### src/rtl/mem_arbiter_if.sv
// Bundle of the fetch, data and downstream memory signals around mem_arbiter.
// The slave view belongs to the arbiter; the master view belongs to the surrounding core/memory model.
interface mem_arbiter_if;
    logic [31:0] imem_addr;
    logic [3:0]  imem_rmask;
    logic [31:0] imem_rdata;
    logic        imem_resp;

    logic [31:0] dmem_addr;
    logic [3:0]  dmem_rmask;
    logic [3:0]  dmem_wmask;
    logic [31:0] dmem_wdata;
    logic [31:0] dmem_rdata;
    logic        dmem_resp;

    logic [31:0] mem_addr;
    logic [3:0]  mem_rmask;
    logic [3:0]  mem_wmask;
    logic [31:0] mem_wdata;
    logic [31:0] mem_rdata;
    logic        mem_resp;

    modport slave (
        input  imem_addr, imem_rmask,
        output imem_rdata, imem_resp,
        input  dmem_addr, dmem_rmask, dmem_wmask, dmem_wdata,
        output dmem_rdata, dmem_resp,
        output mem_addr, mem_rmask, mem_wmask, mem_wdata,
        input  mem_rdata, mem_resp
    );

    modport master (
        output imem_addr, imem_rmask,
        input  imem_rdata, imem_resp,
        output dmem_addr, dmem_rmask, dmem_wmask, dmem_wdata,
        input  dmem_rdata, dmem_resp,
        input  mem_addr, mem_rmask, mem_wmask, mem_wdata,
        output mem_rdata, mem_resp
    );
endinterface

### src/rtl/mem_arbiter.sv
// Shares one downstream memory port between instruction fetch and data accesses.
// Data has priority, but a bounded streak of data grants lets a waiting fetch through.
module mem_arbiter #(
    parameter int DMEM_STREAK_MAX = 4,
    parameter int STREAK_W        = $clog2(DMEM_STREAK_MAX + 1)
) (
    input  logic         clk,
    input  logic         rst,
    mem_arbiter_if.slave bus
);
    typedef enum logic [1:0] {
        IDLE   = 2'd0,
        BUSY_I = 2'd1,
        BUSY_D = 2'd2
    } state_t;

    localparam logic [STREAK_W-1:0] STREAK_MAX = STREAK_W'(DMEM_STREAK_MAX);

    state_t              r_state;
    logic [STREAK_W-1:0] r_streak;

    logic        r_i_vld;
    logic [31:0] r_i_addr;
    logic [3:0]  r_i_rmask;

    logic        r_d_vld;
    logic [31:0] r_d_addr;
    logic [3:0]  r_d_rmask;
    logic [3:0]  r_d_wmask;
    logic [31:0] r_d_wdata;

    logic        w_i_req, w_d_req;
    logic        w_i_new, w_d_new;
    logic        w_i_cand, w_d_cand;
    logic        w_arb, w_grant_i, w_grant_d;
    logic [31:0] w_i_addr, w_d_addr, w_d_wdata;
    logic [3:0]  w_i_rmask, w_d_rmask, w_d_wmask;

    assign w_i_req = |bus.imem_rmask;
    assign w_d_req = |(bus.dmem_rmask | bus.dmem_wmask);

    // A port that is still waiting for its response may not queue another request.
    assign w_i_new = w_i_req && !r_i_vld && !((r_state == BUSY_I) && !bus.mem_resp);
    assign w_d_new = w_d_req && !r_d_vld && !((r_state == BUSY_D) && !bus.mem_resp);

    assign w_i_cand = r_i_vld || w_i_new;
    assign w_d_cand = r_d_vld || w_d_new;

    assign w_arb     = (r_state == IDLE) || bus.mem_resp;
    assign w_grant_d = w_arb && w_d_cand && (!w_i_cand || (r_streak != STREAK_MAX));
    assign w_grant_i = w_arb && w_i_cand && !w_grant_d;

    assign w_i_addr  = r_i_vld ? r_i_addr  : bus.imem_addr;
    assign w_i_rmask = r_i_vld ? r_i_rmask : bus.imem_rmask;
    assign w_d_addr  = r_d_vld ? r_d_addr  : bus.dmem_addr;
    assign w_d_rmask = r_d_vld ? r_d_rmask : bus.dmem_rmask;
    assign w_d_wmask = r_d_vld ? r_d_wmask : bus.dmem_wmask;
    assign w_d_wdata = r_d_vld ? r_d_wdata : bus.dmem_wdata;

    assign bus.imem_resp  = bus.mem_resp && (r_state == BUSY_I);
    assign bus.dmem_resp  = bus.mem_resp && (r_state == BUSY_D);
    assign bus.imem_rdata = bus.mem_rdata;
    assign bus.dmem_rdata = bus.mem_rdata;

    always_ff @(posedge clk or posedge rst) begin
        if (rst) begin
            r_state       <= IDLE;
            r_streak      <= '0;
            r_i_vld       <= 1'b0;
            r_i_addr      <= '0;
            r_i_rmask     <= '0;
            r_d_vld       <= 1'b0;
            r_d_addr      <= '0;
            r_d_rmask     <= '0;
            r_d_wmask     <= '0;
            r_d_wdata     <= '0;
            bus.mem_addr  <= '0;
            bus.mem_rmask <= '0;
            bus.mem_wmask <= '0;
            bus.mem_wdata <= '0;
        end else begin
            // Masks are one-cycle issue strobes; address and data hold until the next grant.
            bus.mem_rmask <= '0;
            bus.mem_wmask <= '0;
            if (w_grant_d) begin
                bus.mem_addr  <= w_d_addr;
                bus.mem_rmask <= w_d_rmask;
                bus.mem_wmask <= w_d_wmask;
                bus.mem_wdata <= w_d_wdata;
                r_state       <= BUSY_D;
            end else if (w_grant_i) begin
                bus.mem_addr  <= w_i_addr;
                bus.mem_rmask <= w_i_rmask;
                bus.mem_wdata <= '0;
                r_state       <= BUSY_I;
            end else if (w_arb) begin
                r_state <= IDLE;
            end

            if (w_grant_i) begin
                r_i_vld <= 1'b0;
            end else if (w_i_new) begin
                r_i_vld   <= 1'b1;
                r_i_addr  <= bus.imem_addr;
                r_i_rmask <= bus.imem_rmask;
            end

            if (w_grant_d) begin
                r_d_vld <= 1'b0;
            end else if (w_d_new) begin
                r_d_vld   <= 1'b1;
                r_d_addr  <= bus.dmem_addr;
                r_d_rmask <= bus.dmem_rmask;
                r_d_wmask <= bus.dmem_wmask;
                r_d_wdata <= bus.dmem_wdata;
            end

            if (!w_i_cand || w_grant_i) begin
                r_streak <= '0;
            end else if (w_grant_d && (r_streak != STREAK_MAX)) begin
                r_streak <= r_streak + 1'b1;
            end
        end
    end
endmodule

### src/flat_wrapper.sv
// flat-port wrapper written by rule: the top's interface ports become plain ports
module mem_arbiter_flat 
#(
    parameter int DMEM_STREAK_MAX = 4,
    parameter int STREAK_W        = $clog2(DMEM_STREAK_MAX + 1)
)
  (clk, rst, bus_imem_addr, bus_imem_rmask, bus_imem_rdata, bus_imem_resp, bus_dmem_addr, bus_dmem_rmask, bus_dmem_wmask, bus_dmem_wdata, bus_dmem_rdata, bus_dmem_resp, bus_mem_addr, bus_mem_rmask, bus_mem_wmask, bus_mem_wdata, bus_mem_rdata, bus_mem_resp);
  mem_arbiter_if bus_i ();
  input  logic clk;
  input  logic rst;
  input wire logic [$bits(bus_i.imem_addr)-1:0] bus_imem_addr;
  input wire logic [$bits(bus_i.imem_rmask)-1:0] bus_imem_rmask;
  output wire logic [$bits(bus_i.imem_rdata)-1:0] bus_imem_rdata;
  output wire logic [$bits(bus_i.imem_resp)-1:0] bus_imem_resp;
  input wire logic [$bits(bus_i.dmem_addr)-1:0] bus_dmem_addr;
  input wire logic [$bits(bus_i.dmem_rmask)-1:0] bus_dmem_rmask;
  input wire logic [$bits(bus_i.dmem_wmask)-1:0] bus_dmem_wmask;
  input wire logic [$bits(bus_i.dmem_wdata)-1:0] bus_dmem_wdata;
  output wire logic [$bits(bus_i.dmem_rdata)-1:0] bus_dmem_rdata;
  output wire logic [$bits(bus_i.dmem_resp)-1:0] bus_dmem_resp;
  output wire logic [$bits(bus_i.mem_addr)-1:0] bus_mem_addr;
  output wire logic [$bits(bus_i.mem_rmask)-1:0] bus_mem_rmask;
  output wire logic [$bits(bus_i.mem_wmask)-1:0] bus_mem_wmask;
  output wire logic [$bits(bus_i.mem_wdata)-1:0] bus_mem_wdata;
  input wire logic [$bits(bus_i.mem_rdata)-1:0] bus_mem_rdata;
  input wire logic [$bits(bus_i.mem_resp)-1:0] bus_mem_resp;
  assign bus_i.imem_addr = bus_imem_addr;
  assign bus_i.imem_rmask = bus_imem_rmask;
  assign bus_imem_rdata = bus_i.imem_rdata;
  assign bus_imem_resp = bus_i.imem_resp;
  assign bus_i.dmem_addr = bus_dmem_addr;
  assign bus_i.dmem_rmask = bus_dmem_rmask;
  assign bus_i.dmem_wmask = bus_dmem_wmask;
  assign bus_i.dmem_wdata = bus_dmem_wdata;
  assign bus_dmem_rdata = bus_i.dmem_rdata;
  assign bus_dmem_resp = bus_i.dmem_resp;
  assign bus_mem_addr = bus_i.mem_addr;
  assign bus_mem_rmask = bus_i.mem_rmask;
  assign bus_mem_wmask = bus_i.mem_wmask;
  assign bus_mem_wdata = bus_i.mem_wdata;
  assign bus_i.mem_rdata = bus_mem_rdata;
  assign bus_i.mem_resp = bus_mem_resp;
  mem_arbiter #(.DMEM_STREAK_MAX(DMEM_STREAK_MAX), .STREAK_W(STREAK_W)) u_core (.clk(clk), .rst(rst), .bus(bus_i));
endmodule
### config.mk
export PLATFORM = asap7
export DESIGN_NAME = mem_arbiter_flat
export DESIGN_NICKNAME = d
export VERILOG_FILES = /design/src/rtl/mem_arbiter_if.sv /design/src/rtl/mem_arbiter.sv /design/src/flat_wrapper.sv
export SDC_FILE = /design/constraint.sdc
export NUM_CORES = 1
export LEC_CHECK = 0
export BUFFER_PORTS_ARGS = -buffer_cell BUFx3_ASAP7_75t_R
export CORE_UTILIZATION = 56
export CORNER = WC
export DETAILED_ROUTE_END_ITERATION = 7
export PLACE_DENSITY = 0.82
export SYNTH_ARGS = -nofsm -noshare
export SYNTH_HDL_FRONTEND = slang
export SYNTH_SLANG_ARGS = --single-unit
### constraint.sdc
# times in ps, capacitances in fF
create_clock -name clk -period 1380 [get_ports clk]
set_input_delay 138 -clock clk [delete_from_list [all_inputs] [get_ports clk]]
set_output_delay 138 -clock clk [all_outputs]
set_load 0.5 [all_outputs]
==> impl_results.md, run 1 <==
* Period minus WS final at 808 ps
* CTS buffer count at 17
* Fin crit share at 0.585
* Hold Path Class: in2reg
* Number of fill cells in the layout at 1,499
* First-pass GRT wire length at 5.52 mm
* Simple-Gate Fraction of Synth Area at 0.119
* Total grt overflow at 0
* Port Buf Inserts at 184
* Setup violators final at 0
* Power density over the cells at 3660 nW/um^2
* Antenna diodes at 0
* Crit end category: flip-flop
* Clock Sinks at 187
* Placement Setup Slack at 586 ps
* Clock Latency Late Sink at 128 ps
* CP max stage cell: DFFASRHQNx1
* Final Hold Vio Count at 0
* Drt drc at 0
* Setup_tns at 0 ps
* Final net count at 1,529
* Deepest clock path buffer count at 2
* Initial Util at 0.568
* Worst slew pin tran at 282 ps
* Cells after synthesis at 1,184
* Top-level port count at 281
* Fin Hold WS at 42.3 ps
* Area of the multi-input gates at 77.3 sq um
* Routed Wire Length at 3.55 mm
* Placed cells at 1,495
* Routed vias at 11,700
* Critical Path RT at 1474 ps
* Die Height at 19.5 microns
* Kind of critical path: reg2reg
* Die ar. at 379 sq um
* PostCTS Resize Cnt at 0
* Synth warn at 1
* Max Slew Vio Count at 0
* Mapped Avg Cell Area at 0.144 sq um
* Max IR drop VDD at 1.42 mV
* Critical-path cell list: INVx3 > OAI21x1 > BUFx5 > OAI21x1 > BUFx5 > NAND2x1 > OA21x2
* R2R Setup Slk at 572 ps
* Cts hold-fix bufs at 0
* Post-synthesis xor/xnor area fraction at 0
* Initial DRC count at 336
* Largest family of logic cells by synthesized area: compound AO/OA/AOI/OAI gates
* PnR worst setup slack at 572 ps
* Register area at 70.9 sq um
* Layout Skew at 8.81 ps
* Unique cell type count in the Yosys netlist at 25
* Share of cells above drive strength 1 at 0.450
* Core Rows at 64
* Placed cell areas at 184 sq um
* Postcts setup bufs at 0
* #FFs+latches synth at 187
* HPWL Detailed at 2.39 mm
* Initial DRT Pass Iterations at 4
* Achievable clock frequency at 1240 MHz
* Largest fanout on the critical path at 72
* RSZ-0062 raised after global routing: no
* CTS tree: done
* CP arrival at 902 ps
* Relative slew slack at 0.120
* Core ar. at 300 sq um
* Reg clk slew, reported paths at 26 ps
* Area share of fa/ha/maj cells after synthesis at 0
* Fin cells at 1,526
* Routed Antenna Nets at 0
* CP Launch Type: flip-flop
* Vias in the first global route at 10,600
* Max_cap viols at 0
* Fin area at 189 sq um
* Placer congestion estimate at 0.545
* Largest net degree at the start of global routing at 74
* Gr usage total at 0.113
* Compound-cell area share of the yosys netlist at 0.334
* Root buf cell: BUFx4
* H-tree levels at 4
* Run status: finished, final reports clean
* Avg Vias per Cell at 7.69
* P_leak at 1760 nW
* Die width at 19.5 microns
* Layout area overhead at 11.0%
* Synth Cell Area at 171 sq um
* DR WL/cell at 2.33 microns
* Max stage delay on crit path at 162 ps
* Post-synthesis sequential area ratio at 0.415
## synth_stat cells
master         n  share of area
OR3x1          3         0.0015
BUFx6f         9         0.0077
NOR2x1         7         0.0036
OA33x2         1        0.00085
INVx1        153          0.039
OAI21x1        3         0.0021
BUFx2        181          0.077
AO221x1       33          0.028
DFFASRHQNx1  187           0.42
OA31x2        33          0.042
OR2x2          2         0.0010
OA21x2       141          0.084
OA211x2       40          0.027
AND3x1         5         0.0026
AND4x1         1        0.00060
AO21x1        45          0.023
TIEHIx1        1        0.00026
BUFx3         12         0.0062
NAND2x1      107          0.055
AO211x2       72          0.098
AO32x1        37          0.025
BUFx4f         2         0.0014
AND2x2       103          0.053
AOI21x1        3         0.0021
OR4x1          3         0.0018
## metal layers
layer	part of all wire	wire, microns	track usage
M3	0.47	1680	0.221
M5	0.040	143	0.0324
M7	0	0	0
M4	0.14	497	0.0365
M6	0.0011	4	0.00216
M2	0.34	1220	0.262
## critical path, delay by kind of cell (launching register included)
family                 cells  cell delay (ps)
AO/OA/AOI/OAI              3              215
buffers and inverters      3              316
flip-flops                 1              162
AND/OR/NAND/NOR            1               42
## state kept, by name, indices dropped and copies added (netlist names)
name	flops
u_core.bus.mem_rmask	4
u_core.bus.mem_addr	32
u_core.r_streak	3
u_core.r_i_addr	32
u_core.r_state	2
u_core.r_d_wmask	4
u_core.r_i_rmask	4
u_core.r_i_vld	1
u_core.r_d_rmask	4
u_core.r_d_addr	32
u_core.bus.mem_wmask	4
u_core.r_d_wdata	32
u_core.r_d_vld	1
u_core.bus.mem_wdata	32
## cell usage in the layout, fill, tap and decap left out, types with 5 or more instances in the layout
cell type    count
DFFASRHQNx1    187
TIEHIx1        187
BUFx3          185
INVx1          150
OA21x2         141
NAND2x1        107
AND2x2         103
AO211x2         72
AO21x1          43
OA211x2         40
AO32x1          37
OA31x2          33
AO221x1         33
BUFx10          18
BUFx2           12
NOR2x1           7
INVx4            6
BUFx5            6
AND3x1           5
## final timing paths
path / start / to / cells after the start
setup / recovery: u_core.r_i_vld$_DFFE_PP0P_ / u_core.r_i_addr[25]$_DFFE_PP0P_ / 7
hold / removal: bus_imem_addr[17] / u_core.r_i_addr[17]$_DFFE_PP0P_ / 2
setup reg to reg: u_core.r_i_vld$_DFFE_PP0P_ / u_core.r_i_addr[25]$_DFFE_PP0P_ / 7
hold reg to reg: u_core.r_d_wdata[23]$_DFFE_PP0P_ / u_core.r_d_wdata[23]$_DFFE_PP0P_ / 2
max in group asynchronous: rst / u_core.r_i_addr[10]$_DFFE_PP0P_ / 4
min in group asynchronous: rst / u_core.bus.mem_wmask[2]$_DFF_PP0_ / 2
## cells by family after synthesis
logic type | after synthesis
flops | 187
other cells | 1
compound gates | 408
buf+inv | 357
simple gates | 231
## report_power, final
| part | switching, W | leakage, nW | total (W) | internal, W |
|---|---|---|---|---|
| Sequential | 0.0000302 | 483 | 0.000249 | 0.000218 |
| Combinational | 0.000157 | 1180 | 0.000345 | 0.000187 |
| Clock | 0.0000468 | 98.2 | 0.0000988 | 0.0000519 |
| Total | 0.000234 | 1760 | 0.000693 | 0.000457 |
## per-stage QoR
| stage | power [W] | util |
|---|---|---|
| floorplan | 0.000551 | - |
| global placement | 0.000590 | 0.614 |
| detailed placement | 0.000595 | 0.614 |
| CTS | 0.000693 | 0.631 |
| global route | 0.000716 | 0.631 |
| finish | 0.000693 | 0.631 |
## final cells by class
class / instances / share of cell area
Clock buffer: 23 / 0.0225
Clock inverter: 8 / 0.00377
Multi-Input combinational cell: 639 / 0.408
Timing Repair Buffer: 201 / 0.0930
Tie cell: 187 / 0.0432
Sequential cell: 187 / 0.374
Tap cell: 128 / 0.0197
Inverter: 153 / 0.0359
No activity file was read; power rests on OpenSTA's default activity.
==> run 2: changes to the inputs <==
==> constraint.sdc (replaced) <==
# times in ps, capacitances in fF
create_clock -name clk -period 771 [get_ports clk]
set_input_delay 77.1 -clock clk [delete_from_list [all_inputs] [get_ports clk]]
set_output_delay 77.1 -clock clk [all_outputs]
set_load 0.5 [all_outputs]
==> run 2 against run 1 <==
The run now ends with negative hold slack unresolved. Highest routed layer unchanged. Worst setup slack lost 430 ps. Count of clock-buffer cells in the layout shrank 2. Final area up 5.1%. Critical endpoint is now u_core.bus.mem_wmask[0]$_DFF_PP0_.
==> impl_results.md, run 2 (same netlist as run 1, synthesis figures left out) <==
* Run status: finished, violations left
* Failing checks: negative hold slack
* Setup violators final at 0 (unchanged)
* Number of fill cells in the layout at 1,425 (-4.9%)
* Reg clk slew, reported paths at 26 ps (about the same)
* Largest fanout on the critical path at 82 (+14%)
* RSZ-0062 raised after global routing: no
* Gr usage total at 0.114 (+0.00177)
* Routed Antenna Nets at 0 (unchanged)
* Max IR drop VDD at 2.53 mV (+78%)
* Drt drc at 0 (unchanged)
* Postcts setup bufs at 0 (unchanged)
* DR WL/cell at 2.19 microns (-5.8%)
* Root buf cell: BUFx4
* Setup_tns at 0 ps (unchanged)
* Layout Skew at 8.94 ps (+0.134 ps)
* Layout area overhead at 16.7%
* Kind of critical path: reg2reg
* Max Slew Vio Count at 0 (unchanged)
* Period minus WS final at 632 ps (-176 ps)
* CP arrival at 727 ps (-175 ps)
* Clock Latency Late Sink at 128 ps (about the same)
* Initial DRT Pass Iterations at 4 (unchanged)
* P_leak at 1890 nW (+7.2%)
* Routed Wire Length at 3.62 mm (+1.9%)
* M2 wire length at 1.26 mm (+2.5%)
* Deepest clock path buffer count at 2 (unchanged)
* DR WL M3 at 1.77 mm (+5.0%)
* CTS buffer count at 17 (unchanged)
* Highest metal used: M6
* CP max stage cell: AND2x2
* Hold Path Class: in2async
* Initial Util at 0.568 (unchanged)
* Critical Path RT at 866 ps (-608 ps)
* Max stage delay on crit path at 139 ps (-23 ps)
* Placed cells at 1,496 (+0.067%)
* Die ar. at 379 sq um (unchanged)
* CP Launch Type: flip-flop
* Crit end category: flip-flop
* Initial DRC count at 438 (+30%)
* Clock Sinks at 187 (unchanged)
* Fin Hold WS at -2.79 ps (-45.1 ps)
* Tot Pwr at 0.00125 W (+81%)
* Commonest non-fill, non-tap cells in the layout: BUFx3, DFFASRHQNx1, TIEHIx1, INVx1, OA21x2
* Core Util, Final at 0.663 (+0.0325)
* Power density over the cells at 6280 nW/um^2 (+72%)
* Die Height at 19.5 microns (unchanged)
* Core ar. at 300 sq um (unchanged)
* Share of cells above drive strength 1 at 0.495 (+0.0451)
* Routed wl M4 at 455 microns (-8.5%)
* Vias in the first global route at 11,000 (+4.2%)
* Core Rows at 64 (unchanged)
* First-pass GRT wire length at 5.68 mm (+2.7%)
* Worst slew pin tran at 304 ps (+22.6 ps)
* Routed vias at 12,300 (+4.4%)
* Antenna diodes at 0 (unchanged)
* HPWL Detailed at 2.33 mm (-2.6%)
* Final Hold Vio Count at 2 (+2)
* Max_cap viols at 0 (unchanged)
* Port Buf Inserts at 184 (unchanged)
* Largest net degree at the start of global routing at 88 (+19%)
* Final net count at 1,653 (+8.1%)
* Die width at 19.5 microns (unchanged)
* Avg Vias per Cell at 7.42 (-3.5%)
* Critical-path cell list: INVx4 > OA31x2 > BUFx6f > AND2x2 > OA211x2
* H-tree levels at 4 (unchanged)
* CTS tree: done
* Top delay family on crit path: buffers and inverters
* Top-level port count at 281 (unchanged)
* Fin cells at 1,651 (+8.2%)
* Placer congestion estimate at 0.557 (+2.2%)
* Total grt overflow at 0 (unchanged)
* Fin crit share at 0.820 (+0.235)
* Achievable clock frequency at 1580 MHz (+28%)
* Worst Path Buf+Inv at 2 (-1)
* Relative slew slack at 0.0494 (-0.0707)
-- run 2: changes by cell type in the layout (fill, tap and decap cells not counted), sizes merged --
| cell | previous run | this run |
|---|---|---|
| BUF | 224 | 346 |
| CKINVDC | 0 | 2 |
| INV | 161 | 162 |
-- run 2: per-stage QoR --
step | cell area, sq um | setup WS, ps
detailed placement | 185 | 140
floorplan | 179 | 257
global placement | 185 | 144
CTS | 198 | 136
finish | 199 | 139
global route | 199 | 125
-- run 2: worst paths after layout --
kind / startpoint / endpoint / slack, ps / depth (start not counted)
setup / recovery: u_core.r_d_vld$_DFFE_PP0P_ / u_core.bus.mem_wmask[0]$_DFF_PP0_ / 139 / 5
max in group asynchronous: rst / u_core.bus.mem_addr[9]$_DFFE_PP0P_ / 503 / 4
hold / removal: rst / u_core.bus.mem_addr[26]$_DFFE_PP0P_ / -3 / 3
hold reg to reg: u_core.r_i_addr[20]$_DFFE_PP0P_ / u_core.r_i_addr[20]$_DFFE_PP0P_ / 104 / 2
setup reg to reg: u_core.r_d_vld$_DFFE_PP0P_ / u_core.bus.mem_wmask[0]$_DFF_PP0_ / 139 / 5
min in group clk: bus_imem_addr[1] / u_core.r_i_addr[1]$_DFFE_PP0P_ / 7 / 3
-- run 2: worst register-to-register path, delay by kind of cell (launching register included) --
family | cells | stage delay (ps)
AO/OA/AOI/OAI | 2 | 160
buffers and inverters | 2 | 177
flip-flops | 1 | 112
AND/OR/NAND/NOR | 1 | 151
-- run 2: cell type report --
type / count / area [sq um] / area share
Multi-Input combinational cell: 639 / 77.3 / 0.388
Clock inverter: 11 / 1.43 / 0.00717
Tie cell: 187 / 8.18 / 0.0411
Inverter: 153 / 6.84 / 0.0343
Sequential cell: 187 / 70.9 / 0.356
Clock buffer: 21 / 3.99 / 0.0201
Timing Repair Buffer: 325 / 26.9 / 0.135
Tap cell: 128 / 3.73 / 0.0187
-- run 2: metal layers --
metal | vias up | global-route usage
M4 | 203 | 0.0290
M1 | 4382 | -
M6 | 0 | 0.00116
M5 | 21 | 0.0319
M2 | 6701 | 0.270
M7 | - | 0
M3 | 946 | 0.230
-- run 2: repair_timing --
action,CTS,global route
hold buffers,108,15
resized for setup,0,0
hold endpoints to repair,134,15
-- run 2: power breakdown --
| group | switching, W | internal, W |
|---|---|---|
| Sequential | 0.0000537 | 0.000391 |
| Clock | 0.0000874 | 0.0000896 |
| Combinational | 0.000286 | 0.000341 |
==> run 3: changes to the inputs <==
==> constraint.sdc (replaced) <==
# times in ps, capacitances in fF
create_clock -name clk -period 630 [get_ports clk]
set_input_delay 63 -clock clk [delete_from_list [all_inputs] [get_ports clk]]
set_output_delay 63 -clock clk [all_outputs]
set_load 0.5 [all_outputs]
==> run 3 against run 2 <==
The run now ends clean. Largest power group unchanged. Final area grew 1.2%. Register-to-register slack got worse by 49 ps. Worst setup slack worse by 49 ps. Final cell count grew 1.9%. Routed wire length is 1.6% higher. Critical endpoint is now u_core.bus.mem_addr[25]$_DFFE_PP0P_.
==> impl_results.md, run 3 (same netlist as run 1, synthesis figures left out) <==
* PnR worst setup slack at 89.3 ps (-49.5 ps)
* Clock Latency Late Sink at 127 ps (about the same)
* Kind of critical path: reg2reg
* Port Buf Inserts at 184 (unchanged)
* Core Util, Final at 0.671 (+0.00801)
* Core ar. at 300 sq um (unchanged)
* PostCTS Resize Cnt at 0 (unchanged)
* P_leak at 1920 nW (+1.8%)
* Largest fanout on the critical path at 64 (-22%)
* Routed vias at 12,300 (+0.69%)
* Avg Vias per Cell at 7.34 (-1.2%)
* Die ar. at 379 sq um (unchanged)
* Hold Path Class: in2reg
* Core Rows at 64 (unchanged)
* H-tree levels at 4 (unchanged)
* Antenna diodes at 0 (unchanged)
* Final net count at 1,684 (+1.9%)
* Root buf cell: BUFx4
* DR WL/cell at 2.19 microns (-0.24%)
* Reg2reg path depth at 6 (+1)
* Period minus WS final at 541 ps (-91.5 ps)
* Layout area overhead at 18.2%
* Relative slew slack at 0.211 (+0.161)
* RSZ-0062 raised after global routing: no
* Commonest non-fill, non-tap cells in the layout: BUFx3, DFFASRHQNx1, TIEHIx1, BUFx2, INVx1
* Setup_tns at 0 ps (unchanged)
* CTS tree: done
* Share of cells above drive strength 1 at 0.505 (+0.0101)
* Run status: finished, final reports clean
* Max_cap viols at 0 (unchanged)
* Final Hold Vio Count at 0 (-2)
* Total grt overflow at 0 (unchanged)
* Top-level port count at 281 (unchanged)
* Vias in the first global route at 11,400 (+3.4%)
* CP Launch Type: flip-flop
* Critical Path RT at 725 ps (-141 ps)
* Achievable clock frequency at 1850 MHz (+17%)
* Die Height at 19.5 microns (unchanged)
* HPWL Detailed at 2.35 mm (+0.86%)
* Placer congestion estimate at 0.566 (+1.7%)
* Reg clk slew, reported paths at 28 ps (about the same)
* Gr usage total at 0.117 (+0.00250)
* Worst slew pin tran at 253 ps (-51.6 ps)
* Placed cell areas at 185 sq um (+0.20%)
* Routed Antenna Nets at 0 (unchanged)
* Deepest clock path buffer count at 2 (unchanged)
* Max IR drop VDD at 3.56 mV (+41%)
* Initial Util at 0.568 (unchanged)
* Hold path cells at 4
* Layout Skew at 8.36 ps (-0.583 ps)
* Most common cell after layout, fill and taps aside: BUFx3
* Initial DRC count at 387 (-12%)
* Power density over the cells at 7630 nW/um^2 (+22%)
* Placement Setup Slack at 111 ps (-28.8 ps)
* Routed Wire Length at 3.68 mm (+1.6%)
* Fin area at 202 sq um (+1.2%)
* Drt drc at 0 (unchanged)
* CTS buffer count at 17 (unchanged)
* Setup violators final at 0 (unchanged)
* Largest net degree at the start of global routing at 94 (+6.8%)
* Clock Sinks at 187 (unchanged)
* Fin crit share at 0.858 (+0.0383)
* First-pass GRT wire length at 5.80 mm (+2.2%)
* Die width at 19.5 microns (unchanged)
* Crit end category: flip-flop
* Initial DRT Pass Iterations at 4 (unchanged)
* CP arrival at 636 ps (-91 ps)
* Max Slew Vio Count at 0 (unchanged)
run 3: area by class of cell:
class	count	area (sq um)
fillers	1357	98.8
multi-input cells	639	77.3
flip-flops and latches	187	70.9
repair buffers	356	29.2
tie cells	187	8.18
inverters	153	6.84
clock buffers	22	4.20
well taps	128	3.73
clock inverters	10	1.37
run 3: path summary, 6_finish.rpt:
check / from / to / slack, ps
setup / recovery: u_core.r_i_vld$_DFFE_PP0P_ / u_core.bus.mem_addr[25]$_DFFE_PP0P_ / 89
setup reg to reg: u_core.r_i_vld$_DFFE_PP0P_ / u_core.bus.mem_addr[25]$_DFFE_PP0P_ / 89
hold reg to reg: u_core.r_i_addr[13]$_DFFE_PP0P_ / u_core.r_i_addr[13]$_DFFE_PP0P_ / 104
min in group asynchronous: rst / u_core.r_i_addr[26]$_DFFE_PP0P_ / 31
hold / removal: bus_dmem_wdata[3] / u_core.r_d_wdata[3]$_DFFE_PP0P_ / 10
max in group asynchronous: rst / u_core.r_d_addr[8]$_DFFE_PP0P_ / 410
run 3: where the power goes:
group          internal (W)  switching (W)
clock network      0.000115       0.000106
registers          0.000478      0.0000650
logic              0.000419       0.000354
run 3: metrics by stage:
| step | power (W) | hold WS (ps) | std cells |
|---|---|---|---|
| finish | 0.00154 | 10.4 | 1682 |
| global route | 0.00159 | 2.27 | 1682 |
| CTS | 0.00154 | 1.31 | 1680 |
| detailed placement | 0.00131 | 87.4 | 1501 |
| global placement | 0.00129 | 87.4 | 1501 |
| floorplan | 0.00120 | 77.8 | 1370 |
run 3: critical path, cell delays in order (launching register included):
cell         delay (ps)
DFFASRHQNx1         163
INVx3                33
BUFx5                75
NAND2x1              55
OA21x2               46
AO221x1              39
OA31x2               42
run 3: layer usage:
layer / up-vias / GRT usage / routed length (microns) / share of wire
M1: 4444 / - / - / -
M2: 6735 / 0.273 / 1270 / 0.35
M3: 929 / 0.235 / 1790 / 0.49
M4: 205 / 0.0301 / 461 / 0.13
M5: 23 / 0.0348 / 150 / 0.041
M6: 2 / 0.00116 / 2 / 0.00054
M7: - / 0 / 1 / 0.00027
run 3: repair_timing:
item / 4_1_cts / 5_1_grt
hold endpoints to repair: 146 / 11
setup endpoints to repair: 0 / 0
setup buffers: 0 / 0
hold buffers: 147 / 2
